<file path="config.mk">
export PLATFORM = ihp-sg13g2
export DESIGN_NAME = dmx_break_detector
export DESIGN_NICKNAME = d
export VERILOG_FILES = /design/src/rtl/dmx_pkg.sv /design/src/rtl/dmx_sat_counter.sv /design/src/rtl/dmx_break_detector.sv
export SDC_FILE = /design/constraint.sdc
export NUM_CORES = 1
export LEC_CHECK = 0
export BUFFER_PORTS_ARGS = -buffer_cell sg13g2_buf_4
export CAP_MARGIN = 15
export CORE_MARGIN = 22
export CORE_UTILIZATION = 50
export CTS_BUF_LIST = sg13g2_buf_16
export DETAILED_ROUTE_END_ITERATION = 10
export GPL_ROUTABILITY_DRIVEN = 1
export HOLD_SLACK_MARGIN = 0.08
export PLACE_DENSITY = 0.79
export SLEW_MARGIN = 0
export SYNTH_ARGS = -nofsm -noshare
export SYNTH_HDL_FRONTEND = slang
export SYNTH_SLANG_ARGS = --single-unit
export TNS_END_PERCENT = 5
</file>
<file path="constraint.sdc">
create_clock -name clk -period 1.53 [get_ports clk]
set_input_delay 0.306 -clock clk [delete_from_list [all_inputs] [get_ports clk]]
set_output_delay 0.306 -clock clk [all_outputs]
set_load 0.01 [all_outputs]
</file>
<file path="src/rtl/dmx_pkg.sv">
// Shared DMX512 receiver constants: 25 MHz timing defaults and the break-detector state encoding.
package dmx_pkg;

  localparam int unsigned DMX_CNT_W     = 16;
  localparam int unsigned DMX_BREAK_MIN = 2200;   // 88 us
  localparam int unsigned DMX_MAB_MIN   = 200;    // 8 us
  localparam int unsigned DMX_MAB_MAX   = 25000;  // 1 ms

  localparam int unsigned DMX_ST_W = 2;
  typedef logic [DMX_ST_W-1:0] dmx_state_t;

  localparam logic [1:0] ST_IDLE = 2'd0;
  localparam logic [1:0] ST_LOW  = 2'd1;
  localparam logic [1:0] ST_MAB  = 2'd2;

endpackage

</file>
<file path="src/rtl/dmx_sat_counter.sv">
// Saturating up-counter with synchronous clear and load-one; clear has priority over load.
module dmx_sat_counter #(
  parameter int unsigned W = 16
) (
  input  logic         clk,
  input  logic         clr,
  input  logic         load_one,
  input  logic         en,
  output logic [W-1:0] cnt
);

  localparam logic [W-1:0] CNT_MAX = '1;

  always_ff @(posedge clk) begin
    if (clr) begin
      cnt <= '0;
    end else if (load_one) begin
      cnt <= W'(1);
    end else if (en && (cnt != CNT_MAX)) begin
      cnt <= cnt + W'(1);
    end
  end

endmodule

</file>
<file path="src/rtl/dmx_break_detector.sv">
// DMX512 BREAK / MAB detector: times line-low and line-high intervals between edge pulses
// and flags break end, frame start (slot 0 start bit) and MAB violations.
module dmx_break_detector
  import dmx_pkg::*;
#(
  parameter int unsigned BREAK_MIN_CYC = DMX_BREAK_MIN,
  parameter int unsigned MAB_MIN_CYC   = DMX_MAB_MIN,
  parameter int unsigned MAB_MAX_CYC   = DMX_MAB_MAX,
  parameter int unsigned CNT_W         = DMX_CNT_W
) (
  input  logic             clk,
  input  logic             rst,
  input  logic             fall_pulse,
  input  logic             rise_pulse,
  output logic             break_det,
  output logic             frame_start,
  output logic             mab_err,
  output logic [CNT_W-1:0] break_len,
  output logic [CNT_W-1:0] mab_len
);

  localparam logic [CNT_W-1:0] BREAK_MIN_L = CNT_W'(BREAK_MIN_CYC);
  localparam logic [CNT_W-1:0] MAB_MIN_L   = CNT_W'(MAB_MIN_CYC);
  localparam logic [CNT_W-1:0] MAB_MAX_L   = CNT_W'(MAB_MAX_CYC);

  dmx_state_t       state_q;
  dmx_state_t       state_d;
  logic [CNT_W-1:0] cnt;
  logic             cnt_load;
  logic             fall_only;
  logic             rise_only;
  logic             break_det_d;
  logic             frame_start_d;
  logic             mab_err_d;
  logic [CNT_W-1:0] break_len_d;
  logic [CNT_W-1:0] mab_len_d;

  // Cycles since the edge that entered the current state; valid as length L on the terminating edge.
  dmx_sat_counter #(
    .W (CNT_W)
  ) u_len_cnt (
    .clk      (clk),
    .clr      (rst),
    .load_one (cnt_load),
    .en       (1'b1),
    .cnt      (cnt)
  );

  // Coincident edges carry no usable line level, so both are dropped.
  assign fall_only = fall_pulse & ~rise_pulse;
  assign rise_only = rise_pulse & ~fall_pulse;

  always_ff @(posedge clk) begin
    if (rst) begin
      state_q     <= ST_IDLE;
      break_det   <= 1'b0;
      frame_start <= 1'b0;
      mab_err     <= 1'b0;
      break_len   <= '0;
      mab_len     <= '0;
    end else begin
      state_q     <= state_d;
      break_det   <= break_det_d;
      frame_start <= frame_start_d;
      mab_err     <= mab_err_d;
      break_len   <= break_len_d;
      mab_len     <= mab_len_d;
    end
  end

  always_comb begin
    state_d       = state_q;
    cnt_load      = 1'b0;
    break_det_d   = 1'b0;
    frame_start_d = 1'b0;
    mab_err_d     = 1'b0;
    break_len_d   = break_len;
    mab_len_d     = mab_len;

    case (state_q)
      ST_IDLE: begin
        if (fall_only) begin
          state_d  = ST_LOW;
          cnt_load = 1'b1;
        end
      end

      ST_LOW: begin
        if (rise_only) begin
          cnt_load = 1'b1;
          if (cnt >= BREAK_MIN_L) begin
            state_d     = ST_MAB;
            break_det_d = 1'b1;
            break_len_d = cnt;
          end else begin
            state_d = ST_IDLE;
          end
        end else if (fall_only) begin
          cnt_load = 1'b1;
        end
      end

      ST_MAB: begin
        // A fall on the timeout cycle itself still counts as a valid MAB end.
        if (fall_only) begin
          state_d  = ST_LOW;
          cnt_load = 1'b1;
          if (cnt >= MAB_MIN_L) begin
            frame_start_d = 1'b1;
            mab_len_d     = cnt;
          end else begin
            mab_err_d = 1'b1;
          end
        end else if (cnt == MAB_MAX_L) begin
          state_d   = ST_IDLE;
          mab_err_d = 1'b1;
        end
      end

      default: begin
        state_d = ST_IDLE;
      end
    endcase
  end

endmodule

</file>
==> results of run 1 <==
## how the worst max path moves through the flow
| stage | startpoint | endpoint | slack (ps) | cells after the start |
|---|---|---|---|---|
| floorplan | u_len_cnt.cnt[12]$_SDFFE_PP0P_ | mab_len[13]$_SDFFE_PP0P_ | 270 | 8 |
| global placement | u_len_cnt.cnt[10]$_SDFFE_PP0P_ | mab_len[2]$_SDFFE_PP0P_ | 120 | 6 |
| detailed placement | u_len_cnt.cnt[10]$_SDFFE_PP0P_ | mab_len[2]$_SDFFE_PP0P_ | 30 | 6 |
| CTS | u_len_cnt.cnt[10]$_SDFFE_PP0P_ | mab_len[2]$_SDFFE_PP0P_ | 20 | 6 |
| global route | u_len_cnt.cnt[10]$_SDFFE_PP0P_ | mab_len[14]$_SDFFE_PP0P_ | 20 | 7 |
| finish | u_len_cnt.cnt[12]$_SDFFE_PP0P_ | mab_len[10]$_SDFFE_PP0P_ | 130 | 7 |
## per-layer routing
metal / vias to the layer above / wire, µm
Metal2: 944 / 4920
Metal4: 0 / 179
Metal3: 61 / 3590
Metal1: 1121 / -
Metal5: - / 0
## layout make-up
| cell class | count | area [µm²] |
|---|---|---|
| Clock buffer | 9 | 408 |
| Clock inverter | 3 | 16.3 |
| Multi-Input combinational cell | 189 | 1860 |
| Sequential cell | 53 | 2600 |
| Inverter | 7 | 38.1 |
| Fill cell | 458 | 3000 |
| Tie cell | 53 | 385 |
| Timing Repair Buffer | 71 | 816 |
## cells in the final DEF, fill, tap and decap left out, types with 2 or more instances in the layout
cell type,count
a21oi_1,33
and2_1,4
and4_1,2
buf_1,27
buf_16,9
buf_2,5
buf_4,38
dfrbpq_1,53
inv_1,10
mux2_1,13
nand2_1,24
nand2b_1,24
nand3_1,8
nand4_1,3
nor2_1,23
nor2b_1,17
nor3_1,9
nor4_1,2
nor4_2,2
o21ai_1,7
or2_1,4
or2_2,2
tiehi,53
xnor2_1,4
xor2_1,2
## what timing repair did
action | in CTS | in global routing
endpoints found under the hold margin | 0 | 0
endpoints found under the setup margin | 0 | 13
setup buffers | 0 | 2
resized for setup | 0 | 1
## cell usage after synthesis (2+ instances only)
library cell / n / share of area
and2_1: 4 / 0.0077
o21ai_1: 7 / 0.014
nand4_1: 3 / 0.0069
buf_16: 2 / 0.019
xor2_1: 2 / 0.0062
inv_1: 7 / 0.0081
nand3_1: 8 / 0.015
nor3_1: 9 / 0.017
nor4_2: 2 / 0.0093
nand2_1: 24 / 0.037
or2_1: 4 / 0.0077
nor2_1: 23 / 0.036
nor4_1: 2 / 0.0046
or2_2: 2 / 0.0046
mux2_1: 13 / 0.050
nand2b_1: 24 / 0.046
nor2b_1: 17 / 0.033
xnor2_1: 4 / 0.012
and4_1: 2 / 0.0062
a21oi_1: 33 / 0.064
dfrbpq_1: 53 / 0.55
buf_1: 10 / 0.015
## worst register-to-register path, stage by stage, from the launching register on
cell and delay (ps):
dfrbpq_1 190, nor4_2 220, nand3_1 170, o21ai_1 130, buf_2 120, buf_1 170
mux2_1 200, nor2b_1 80
## sequential cells by signal, summed over array words and instances, names as in the netlist
register and flops:
break_len 16, mab_len 16, u_len_cnt.cnt 16, state_q 2, break_det 1, frame_start 1
mab_err 1
## kinds of logic after synthesis
family                    share of synthesized area
and+or+nand+nor                               0.241
DFF                                           0.552
AOI/OAI and AO/OA                            0.0853
buffers and inverters                        0.0509
muxes                                        0.0502
xor gates and xnor gates                     0.0185
other                                       0.00154
## power breakdown
part	internal, mW	switching (mW)	total, mW
clock	0.860	0.388	1.25
combinational	0.0168	0.0455	0.0624
sequential	1.89	0.00240	1.89
## through the flow
| stage | cells | hold WS [ps] |
|---|---|---|
| floorplan | 316 | 291 |
| global route | 385 | 293 |
| global placement | 371 | 293 |
| finish | 385 | 301 |
| detailed placement | 371 | 295 |
| CTS | 383 | 292 |
==> flow_results.org, run 1 <==
** Status
- Run status :: finished, final reports clean

** Worst setup path
- Capture point of the worst reg-to-reg path :: mab_len[10]$_SDFFE_PP0P_
- Arr. time, crit path :: 1430 ps
- Crit path max-delay cell type :: nor4_2
- Startpoint type of the worst setup path :: flop
- Longest individual stage delay on the worst path :: 210 ps
- Across all register-to-register paths, the minimum setup slack is 130 ps.
- Top cell family by delay on the critical path :: simple AND/OR/NAND/NOR gates
- Along the worst path, the maximum fanout reaches 8.
- Counting cells, the worst reg-to-reg path comes to 7.
- The critical path contains buffers and inverters numbering 2 combined.
- Crit Path Category :: reg -> reg
- Critical path capture point type :: flop
- Critical path cell sequence :: nor4_2 > nand3_1 > o21ai_1 > buf_2 > buf_1 > mux2_1 > nor2b_1
- FF-to-FF Start :: u_len_cnt.cnt[12]$_SDFFE_PP0P_
- Data on the critical path is required at its endpoint by 1570 ps.

** Timing
- Counting I/O delays and the setup requirement, the final critical path takes 1400 ps.
- Setup TNS after final layout :: 0 ps
- For this run, the top clock speed supported by timing is 0.716 GHz.
- Setup violations remaining at the end of the flow were counted as 0.
- The count of endpoints failing hold in the final timing report came to 0.
- The number of max-fanout violations in the final report is 0.
- The final-report max-slew violation count came to 0.
- Setup repair after global routing missed its margin :: false
- Setup slack after layout :: approximately 130 ps
- Measured against its own limit, the worst slew margin works out to 0.873.
- Clock Skew :: approximately 2.7 ps
- Of the available clock period, the critical path in the final layout requires 0.913.
- Least-Margin Pin Slew :: 319 ps

** Clock network
- Number of buffers on the longest clock path :: 2
- Buffers inserted during clock tree synthesis total 9.
- Sinks on Clock Net :: 53
- Register clock-pin slew on the reported worst setup and hold paths :: about 20 ps
- CTS built an H-tree with a depth of 3.
- CTS Root Buffer Type :: buf_16
- Clock tree from TritonCTS :: done
- CTS hold repair buffers :: 0
- Clock insertion delay at the later pin of the skew report :: 160 ps

** Die
- Die area :: 19900 µm²
- Measured along the y axis, the die boundary spans 141 µm.
- The flow inserted 0 tap cells.
- Standard cell core area :: slightly above 9000 µm²
- In this run the count of I/O pins placed on the die edge is 39.
- Die extent in x :: ~140 µm
- The initial utilization of the core area, before any placement, comes to 0.516.
- Number of placement rows :: 25

** Logic synthesis
- The share of the Yosys chip area taken by registers is 0.552.
- YS warnings :: 1
- Number of instances in the synthesized netlist :: 264
- The synthesized design contains 53 register bits.
- For this run, the leading register cell type out of synthesis is dfrbpq_1.
- Per-instance average area after synthesis :: 17.8 µm²
- Syn Std Cell Area :: 4700 µm²
- Synth unique cells :: 31

** Global route
- Metal4 capacity usage during global routing :: 0
- The initial antenna violation count is 0.
- The total overflow left after global routing is 0.
- Number of global-route vias before repair :: 2086
- The first global-routing pass estimated 13.7 mm of wire.
- Entering global routing, the biggest net connects 9 pins.
- In the global route stage, Metal3 resource usage came out at 0.0917.
- Most utilized layer in the global route result :: Metal2
- Total routing usage reported by global routing :: 0.0626
- In the global route stage, Metal2 resource usage came out at 0.169.

** Layout
- The repair_antennas step left the layout with diodes totalling 0.
- Final std cell area, no fill :: 6120 µm²
- Net count reported at finish :: 388
- Area growth from synthesis to layout :: 30.1%
- Final design utilization :: 0.671
- Share of cells above drive strength 1 :: 0.153

** Routing
- First DRT Iteration DRCs :: 108
- For this run, design rule violations remaining after detail routing come to 0.
- After detailed routing, the number of vias per cell comes to 5.52.
- After detailed routing, the average wire length per cell comes to 22.6 µm.
- The pre-antenna-repair detailed-routing pass consisted of 4 iterations.
- Number of nets with antenna violations after routing :: 0
- Final wirelength :: 8.69 mm
- The routed layout has 2126 vias.

** Power
- Summed over all cells, the static leakage comes to between 200 and 250 nW.
- Total power divided by cell area :: between 500 and 600 nW/µm²
- Across the VDD grid, the largest voltage drop is ~0.0036 V.
- The design draws 3.20 mW.

** Worst hold path
- Worst Min Path Start :: mab_len[11]$_SDFFE_PP0P_
- Hold Crit Depth :: 2
- The min-delay analysis places its worst path in the category reg -> reg.
- End point of the most critical hold path :: mab_len[11]$_SDFFE_PP0P_

** Place
- Estimated wirelength of the detail-placed design :: 6.46 mm
- RD Place Congestion :: between 0.4 and 0.5
- The placed instances occupy a cell area of between 5000 and 6000 µm².
- Placement Setup Slack :: roughly 33 ps
- The count of buffers added on input and output ports is 38.

** Job
- Max-cap violations in this run came to 0.
Note: power is estimated with default switching activity, not from simulation.
==> inputs of run 2 (changes only) <==
--- a/config.mk
+++ b/config.mk
@@ -7,6 +7,7 @@
 export LEC_CHECK = 0
 export BUFFER_PORTS_ARGS = -buffer_cell sg13g2_buf_4
 export CAP_MARGIN = 15
+export CORE_ASPECT_RATIO = 0.6
 export CORE_MARGIN = 22
 export CORE_UTILIZATION = 50
 export CTS_BUF_LIST = sg13g2_buf_16
==> run 2 against run 1 <==
Non-clock buffer count fell by 5. Cell area fell by 0.98%. Critical endpoint is now mab_len[1]$_SDFFE_PP0P_. Clock-buffer cell count did not move. Worst hold slack improved by 1.9 ps. Setup slack improved by 46 ps. Critical path depth fell by 1. Via count fell by 5.1%. Register-to-register slack improved by 50 ps. Sequential power barely moved.
==> flow_results.org, run 2 (synthesis results as in run 1) <==
** Status
- Run status :: finished, final reports clean

** Power
- Static power due to leakage :: around 220 nW
- Total power of the final layout :: around 3.2 mW
- Cell-internal power :: 2.76 mW
- Of the total power, the share spent switching nets is 0.136.
- Total power divided by cell area :: 527 nW/µm²
- Relative contribution of sequential cells to total power :: 0.591
- Of the total power, the clock network draws 0.390.
- Peak ir drop on the vdd network :: 0.00552 V
- Power share of the combinational group :: 0.019
- The analysis attributes to net switching a power of between 0.4 and 0.5 mW.

** Global route
- Entering global routing, the biggest net connects 9 pins.
- Antenna violations before repair :: 0
- The first global-routing pass estimated 13.8 mm of wire.
- Total routing usage reported by global routing :: 0.0611
- The number of global-route vias before repair was 2200.
- After global routing the overflow that remains totals 0.

** Routing
- The first TritonRoute pass finished after 4 iterations.
- Metal3 wire length :: between 3 and 4 mm
- Final wirelength :: 8.39 mm
- First DRT Iteration DRCs :: 102
- In this run the remaining antenna-violating nets after routing total 0.
- Post-route DRC :: 0
- After detailed routing, the average wire length per cell comes to approximately 22 µm.
- In the final routing, the length of wire on Metal2 measures between 4 and 5 mm.
- Detail Route Metal4 WL :: 289 µm
- For this block, the via count after detailed routing is 2018.
- In the routed layout, each cell is associated on average with a via count of 5.31.

** Clock network
- The root buffer cell chosen for the clock tree is buf_16.
- CTS hold repair buffers :: 0
- Counting every sink on the clock net gives 53.
- Number of buffers inserted to repair setup after CTS :: 0
- For the worst-skew pair, the clock arrives at the later sink with an insertion delay of 160 ps.
- After clock tree synthesis, the clock-pin slew on the worst setup and hold paths is ~20 ps.
- TritonCTS built the clock tree.
- Inserted Clock Buffers :: 9
- Number of buffers on the longest clock path :: 2
- The H-tree was split into 3 levels.
- Resized Gates After CTS :: 0

** Timing
- The count of endpoints failing hold in the final timing report is 0.
- Dividing the final minimum period by the clock period gives 0.883.
- After layout, the minimum clock period comes to 1350 ps.
- Setup TNS after final layout :: 0 ps
- After layout, the worst setup slack is 179 ps.
- Based on the critical path, the design can be clocked at up to ~0.74 GHz.
- At the pin with the least slew margin, the transition time is 318 ps.
- Setup violations remaining at the end of the flow were counted as 0.
- The worst pin sits at a relative slew slack of 0.873.
- Setup repair after global routing missed its margin :: false
- Number of pins with negative max-slew slack in the final report :: 0
- Final worst hold slack :: around 300 ps
- Clock skew on the completed layout was measured at approximately 2.7 ps.
- The number of max-fanout violations in the final report came to 0.

** Worst setup path
- Data arrives at the worst endpoint at 1400 ps.
- In this run the worst path has a maximum fanout of 7.
- STA classifies the critical path endpoint as a flop.
- The worst register-to-register path has a depth of 6.
- Startpoint type of the worst setup path :: flop
- On the critical path, the stage with the largest delay is an instance of dfrbpq_1.
- On the worst path, the slowest cell contributes a delay of ~230 ps.
- The critical path is of the reg -> reg type.
- Endpoint required time on the critical path :: 1580 ps
- The critical path goes through nor4_2 > nand3_1 > o21ai_1 > buf_1 > mux2_1 > nor2b_1.

** Place
- The count of buffers added on input and output ports is 38.
- Before CTS, the worst setup slack after placement is 158 ps.
- After detailed placement, the total cell area comes to 5630 µm².
- Estimated wirelength of the detail-placed design :: roughly 6.6 mm
- The congestion estimate from routability-driven global placement came to approximately 0.5.
- Number of cells after detailed placement :: 368

** Layout
- Final std cell area, no fill :: 6060 µm²
- Most frequent cells in the layout :: 53 x dfrbpq_1, 53 x tiehi, 38 x buf_4, 33 x a21oi_1, 27 x buf_1
- Area growth from synthesis to layout :: 28.9%
- Final design utilization :: 0.676
- Net count reported at finish :: 383
- In the final layout, the share of cells above drive strength 1 is 0.142.
- Leading registers by flop count :: break_len x16, mab_len x16, u_len_cnt.cnt x16
- For this run, the number of standard cells in the final layout without fillers is 380.
- The repair_antennas step left the layout with diodes totalling 0.

** Die
- 39 I/O pins were placed.
- Die area :: 20200 µm²
- From bottom edge to top edge, the die measures 119 µm.
- Die extent in x :: 169 µm
- Well Taps :: 0
- Effective utilization at floorplan :: 0.524
- Row generation in the floorplan step produced 19 rows.
- The core region is 8960 µm².

** Worst hold path
- The tightest min-delay check is of the in -> reg type.
- Hold Crit Depth :: 2

** Job
- Max-cap violations in this run came to 0.
[run 2: changes by cell type in the layout (fill, tap and decap cells not counted), sizes merged]
| cell | change |
|---|---|
| buf | -5 |
[run 2: area by class of cell]
| type | count | area [µm²] |
|---|---|---|
| Multi-Input combinational cell | 189 | 1860 |
| Clock inverter | 3 | 16.3 |
| Fill cell | 426 | 2900 |
| Clock buffer | 9 | 408 |
| Inverter | 7 | 38.1 |
| Timing Repair Buffer | 66 | 757 |
| Tie cell | 53 | 385 |
| Sequential cell | 53 | 2600 |
[run 2: final timing paths]
kind                             startpoint                  endpoint  slack (ps)
max          u_len_cnt.cnt[15]$_SDFFE_PP0P_   mab_len[1]$_SDFFE_PP0P_         180
min                                     rst   mab_len[0]$_SDFFE_PP0P_         300
max reg2reg  u_len_cnt.cnt[15]$_SDFFE_PP0P_   mab_len[1]$_SDFFE_PP0P_         180
min reg2reg        mab_len[11]$_SDFFE_PP0P_  mab_len[11]$_SDFFE_PP0P_         300
[run 2: critical path: cells and delay by family (launching register included)]
| kind | cells | cell delay [ps] |
|---|---|---|
| and+or+nand+nor | 3 | 410 |
| AOI/OAI and AO/OA | 1 | 160 |
| muxes | 1 | 210 |
| buffers and inverters | 1 | 230 |
| DFF | 1 | 230 |
[run 2: power groups by stage]
stage          clock network [mW]  logic, mW  registers, mW
3_3_place_gp                    0     0.0558           1.90
6_report                     1.25     0.0592           1.89
3_5_place_dp                    0     0.0568           1.90
2_1_floorplan                   0     0.0375           1.90
5_1_grt                      1.32     0.0687           1.89
4_1_cts                      1.27     0.0572           1.89
[run 2: layer usage]
layer / up-vias / share of wire / global-route usage
Metal1: 1109 / - / -
Metal2: 860 / 0.51 / 0.143
Metal3: 49 / 0.45 / 0.103
Metal4: 0 / 0.034 / 0.00274
Metal5: - / 0 / 0
==> inputs of run 3 (changes only) <==
--- a/config.mk
+++ b/config.mk
@@ -10,7 +10,6 @@
 export CORE_ASPECT_RATIO = 0.6
 export CORE_MARGIN = 22
 export CORE_UTILIZATION = 50
-export CTS_BUF_LIST = sg13g2_buf_16
 export DETAILED_ROUTE_END_ITERATION = 10
 export GPL_ROUTABILITY_DRIVEN = 1
 export HOLD_SLACK_MARGIN = 0.08
==> constraint.sdc (replaced) <==
create_clock -name clk -period 1.53 [get_ports clk]
set_input_delay 0.0765 -clock clk [delete_from_list [all_inputs] [get_ports clk]]
set_output_delay 0.0765 -clock clk [all_outputs]
set_load 0.01 [all_outputs]
==> run 3 against run 2 <==
Sequential share of layout area rose by 2.2 points. Sequential power about the same. Largest cell class unchanged. Non-clock buffer count is 5 lower. Global-route usage shrank 0.40 points. Register-to-register slack worse by 70 ps. Setup slack worse by 67 ps. Final cell count fell by 1.3%. Largest power group unchanged. Worst hold slack worse by 170 ps. Combinational power up 2%. Flip-flop and latch count is the same. Clock-buffer cell count unchanged. Core utilization shrank 3.2 points.
==> flow_results.org, run 3 (synthesis results as in run 1) <==
** Place
- Counting tap cells, the placed design contains a total of 361 instances.
- Estimated wirelength of the detail-placed design :: about 6.4 mm
- Buffers placed on the I/O ports in this run total 38.
- Routability-driven placement finished with a final weighted congestion of between 0.4 and 0.5.

** Die
- Number of placement rows :: 19
- From bottom edge to top edge, the die measures 119 µm.
- Die area :: 20200 µm²
- Effective utilization at floorplan :: 0.524
- The floorplan step defined a core boundary enclosing 8960 µm².
- Well Taps :: 0
- Die extent in x :: 169 µm
- Boundary pin count :: 39

** Timing
- Setup repair after global routing left no endpoint under its margin.
- On the final layout, the worst clock skew is roughly 4.5 ps.
- Worst rel slew slack :: 0.883
- Least-Margin Pin Slew :: slightly below 300 ps
- Number of pins with negative max-slew slack in the final report :: 0
- FMAX :: 0.705 GHz
- Count of final setup violators :: 0
- Max-fanout violation count :: 0
- The count of endpoints failing hold in the final timing report came to 0.
- After layout, the minimum clock period comes to 1420 ps.
- Adding up every negative setup slack in the final design gives 0 ps.
- Of the available clock period, the critical path in the final layout requires 0.927.

** Power
- In this run the static leakage power is 224 nW.
- Peak ir drop on the vdd network :: around 0.0096 V
- Power spread over the standard cell area amounts to 425 nW/µm².

** Global route
- Total routing usage reported by global routing :: 0.0570
- Remaining global-route overflow :: 0
- The number of global-route vias before repair was roughly 2100.
- Global-route wire length before repair :: 13.0 mm
- The initial antenna violation count was 0.
- Entering global routing, the biggest net connects 9 pins.

** Layout
- Leading registers by flop count :: break_len x16, mab_len x16, u_len_cnt.cnt x16
- After the flow finishes, the layout carries non-filler instances totaling 375.
- After the last flow step, the layout net total stands at 378.
- Area growth from synthesis to layout :: 22.7%
- Most frequent cells in the layout :: 53 x dfrbpq_1, 53 x tiehi, 47 x buf_4, 33 x a21oi_1
- The repair_antennas step left the layout with diodes totalling 0.
- In the final layout, the share of cells above drive strength 1 is 0.152.

** Worst setup path
- Along the worst path, the maximum fanout reaches 8.
- STA puts the critical path data required time at about 1700 ps.
- Startpoint type of the worst setup path :: flop
- The worst setup path is captured at a flop.
- Longest individual stage delay on the worst path :: ~260 ps
- Data on the critical path arrives at its endpoint at between 1500 and 2000 ps.
- The largest individual stage delay along the critical path comes from the cell dfrbpq_1.
- Number of buffers and inverters on the critical path :: 1
- Top cell family by delay on the critical path :: simple AND/OR/NAND/NOR gates
- The critical path goes through nor4_2 > nand3_1 > o21ai_1 > buf_2 > mux2_1 > nor2b_1.
- For the worst flop-to-flop path, the logic depth is 6.
- Worst path depth :: 6
- Crit Path Category :: reg -> reg

** Clock network
- Number of buffers inserted to repair setup after CTS :: 0
- Clock tree from TritonCTS :: done
- CTS Root Buffer Type :: buf_4
- Register clock-pin slew on the reported worst setup and hold paths :: ~50 ps
- Counting along the longest clock path gives a buffer depth of 2.
- Inserted Clock Buffers :: 9
- The clock drives 53 sinks.
- Clock insertion delay at the later pin of the skew report :: 240 ps
- In this run the number of H-tree levels came out at 3.

** Routing
- Using the TritonRoute via totals, the vias-per-cell ratio works out to around 5.3.
- After detailed routing, the average wire length per cell comes to 21.9 µm.
- The detailed router finished its first iteration with between 70 and 80 violations.
- Wire segments on Metal4 add up to 138 µm in the final route.
- Post-route DRC :: 0
- In this run the remaining antenna-violating nets after routing total 0.
- After detailed routing, the wire length on Metal2 is around 4.3 mm.
- Detailed routing placed a total of about 3.7 mm of wire on Metal3.
- Overall via count from detail_route :: between 1500 and 2000
- Drt pass-1 iters :: 4
- Wires add up to 8.22 mm.

** Job
- Maximum Capacitance Violations :: 0

** Worst hold path
- Class of the tightest hold or removal check :: in -> reg
- Hold Crit Depth :: 4

** Status
- Run status :: finished, final reports clean
## run 3: changes by cell type in the layout (fill, tap and decap cells not counted), sizes merged
cell,change
dlygate4sd3,+2
buf,-7
## run 3: power breakdown
part / total (mW) / internal [mW] / switching, mW
clock: 0.513 / 0.223 / 0.290
sequential: 1.88 / 1.87 / 0.00459
combinational: 0.0603 / 0.0182 / 0.0420
## run 3: routing by layer
layer / vias to the layer above / track usage / share of wire
Metal5: - / 0 / 0
Metal4: 0 / 0 / 0.017
Metal3: 25 / 0.0943 / 0.45
Metal2: 858 / 0.139 / 0.53
Metal1: 1098 / - / -
## run 3: final timing paths
path / startpoint / endpoint / slack, ps
max: u_len_cnt.cnt[13]$_SDFFE_PP0P_ / mab_len[2]$_SDFFE_PP0P_ / 110
min reg2reg: mab_len[7]$_SDFFE_PP0P_ / mab_len[7]$_SDFFE_PP0P_ / 310
max reg2reg: u_len_cnt.cnt[13]$_SDFFE_PP0P_ / mab_len[2]$_SDFFE_PP0P_ / 110
min: rise_pulse / mab_err$_SDFF_PP0_ / 130
## run 3: layout make-up
| type | instances | area, µm² |
|---|---|---|
| Fill cell | 481 | 3200 |
| Clock buffer | 9 | 131 |
| Multi-Input combinational cell | 189 | 1860 |
| Sequential cell | 53 | 2600 |
| Clock inverter | 3 | 16.3 |
| Timing Repair Buffer | 61 | 744 |
| Tie cell | 53 | 385 |
| Inverter | 7 | 38.1 |
## run 3: metrics by stage
step                 util  area, µm²  power [mW]  hold slack (ps)  setup WS [ps]
finish              0.644       5770        2.45              130            112
global route        0.644       5770        2.52              129           16.5
CTS                 0.643       5770        2.46              116           83.0
detailed placement  0.623       5590        1.96              235            101
global placement    0.623       5590        1.96              236            106
floorplan               -       5080        1.94              238            266
## run 3: what timing repair did
| item | 4_1_cts | 5_1_grt |
|---|---|---|
| hold buffers | 2 | 0 |
| resized for setup | 0 | 1 |
| endpoints found under the setup margin | 0 | 1 |
| hold endpoints to repair | 4 | 0 |
## run 3: worst reg2reg max path: cells and delay by family (launching register included)
| family | cells | stage delay, ps |
|---|---|---|
| simple gates | 3 | 480 |
| flops | 1 | 260 |
| buf+inv | 1 | 200 |
| mux | 1 | 190 |
| compound gates | 1 | 180 |
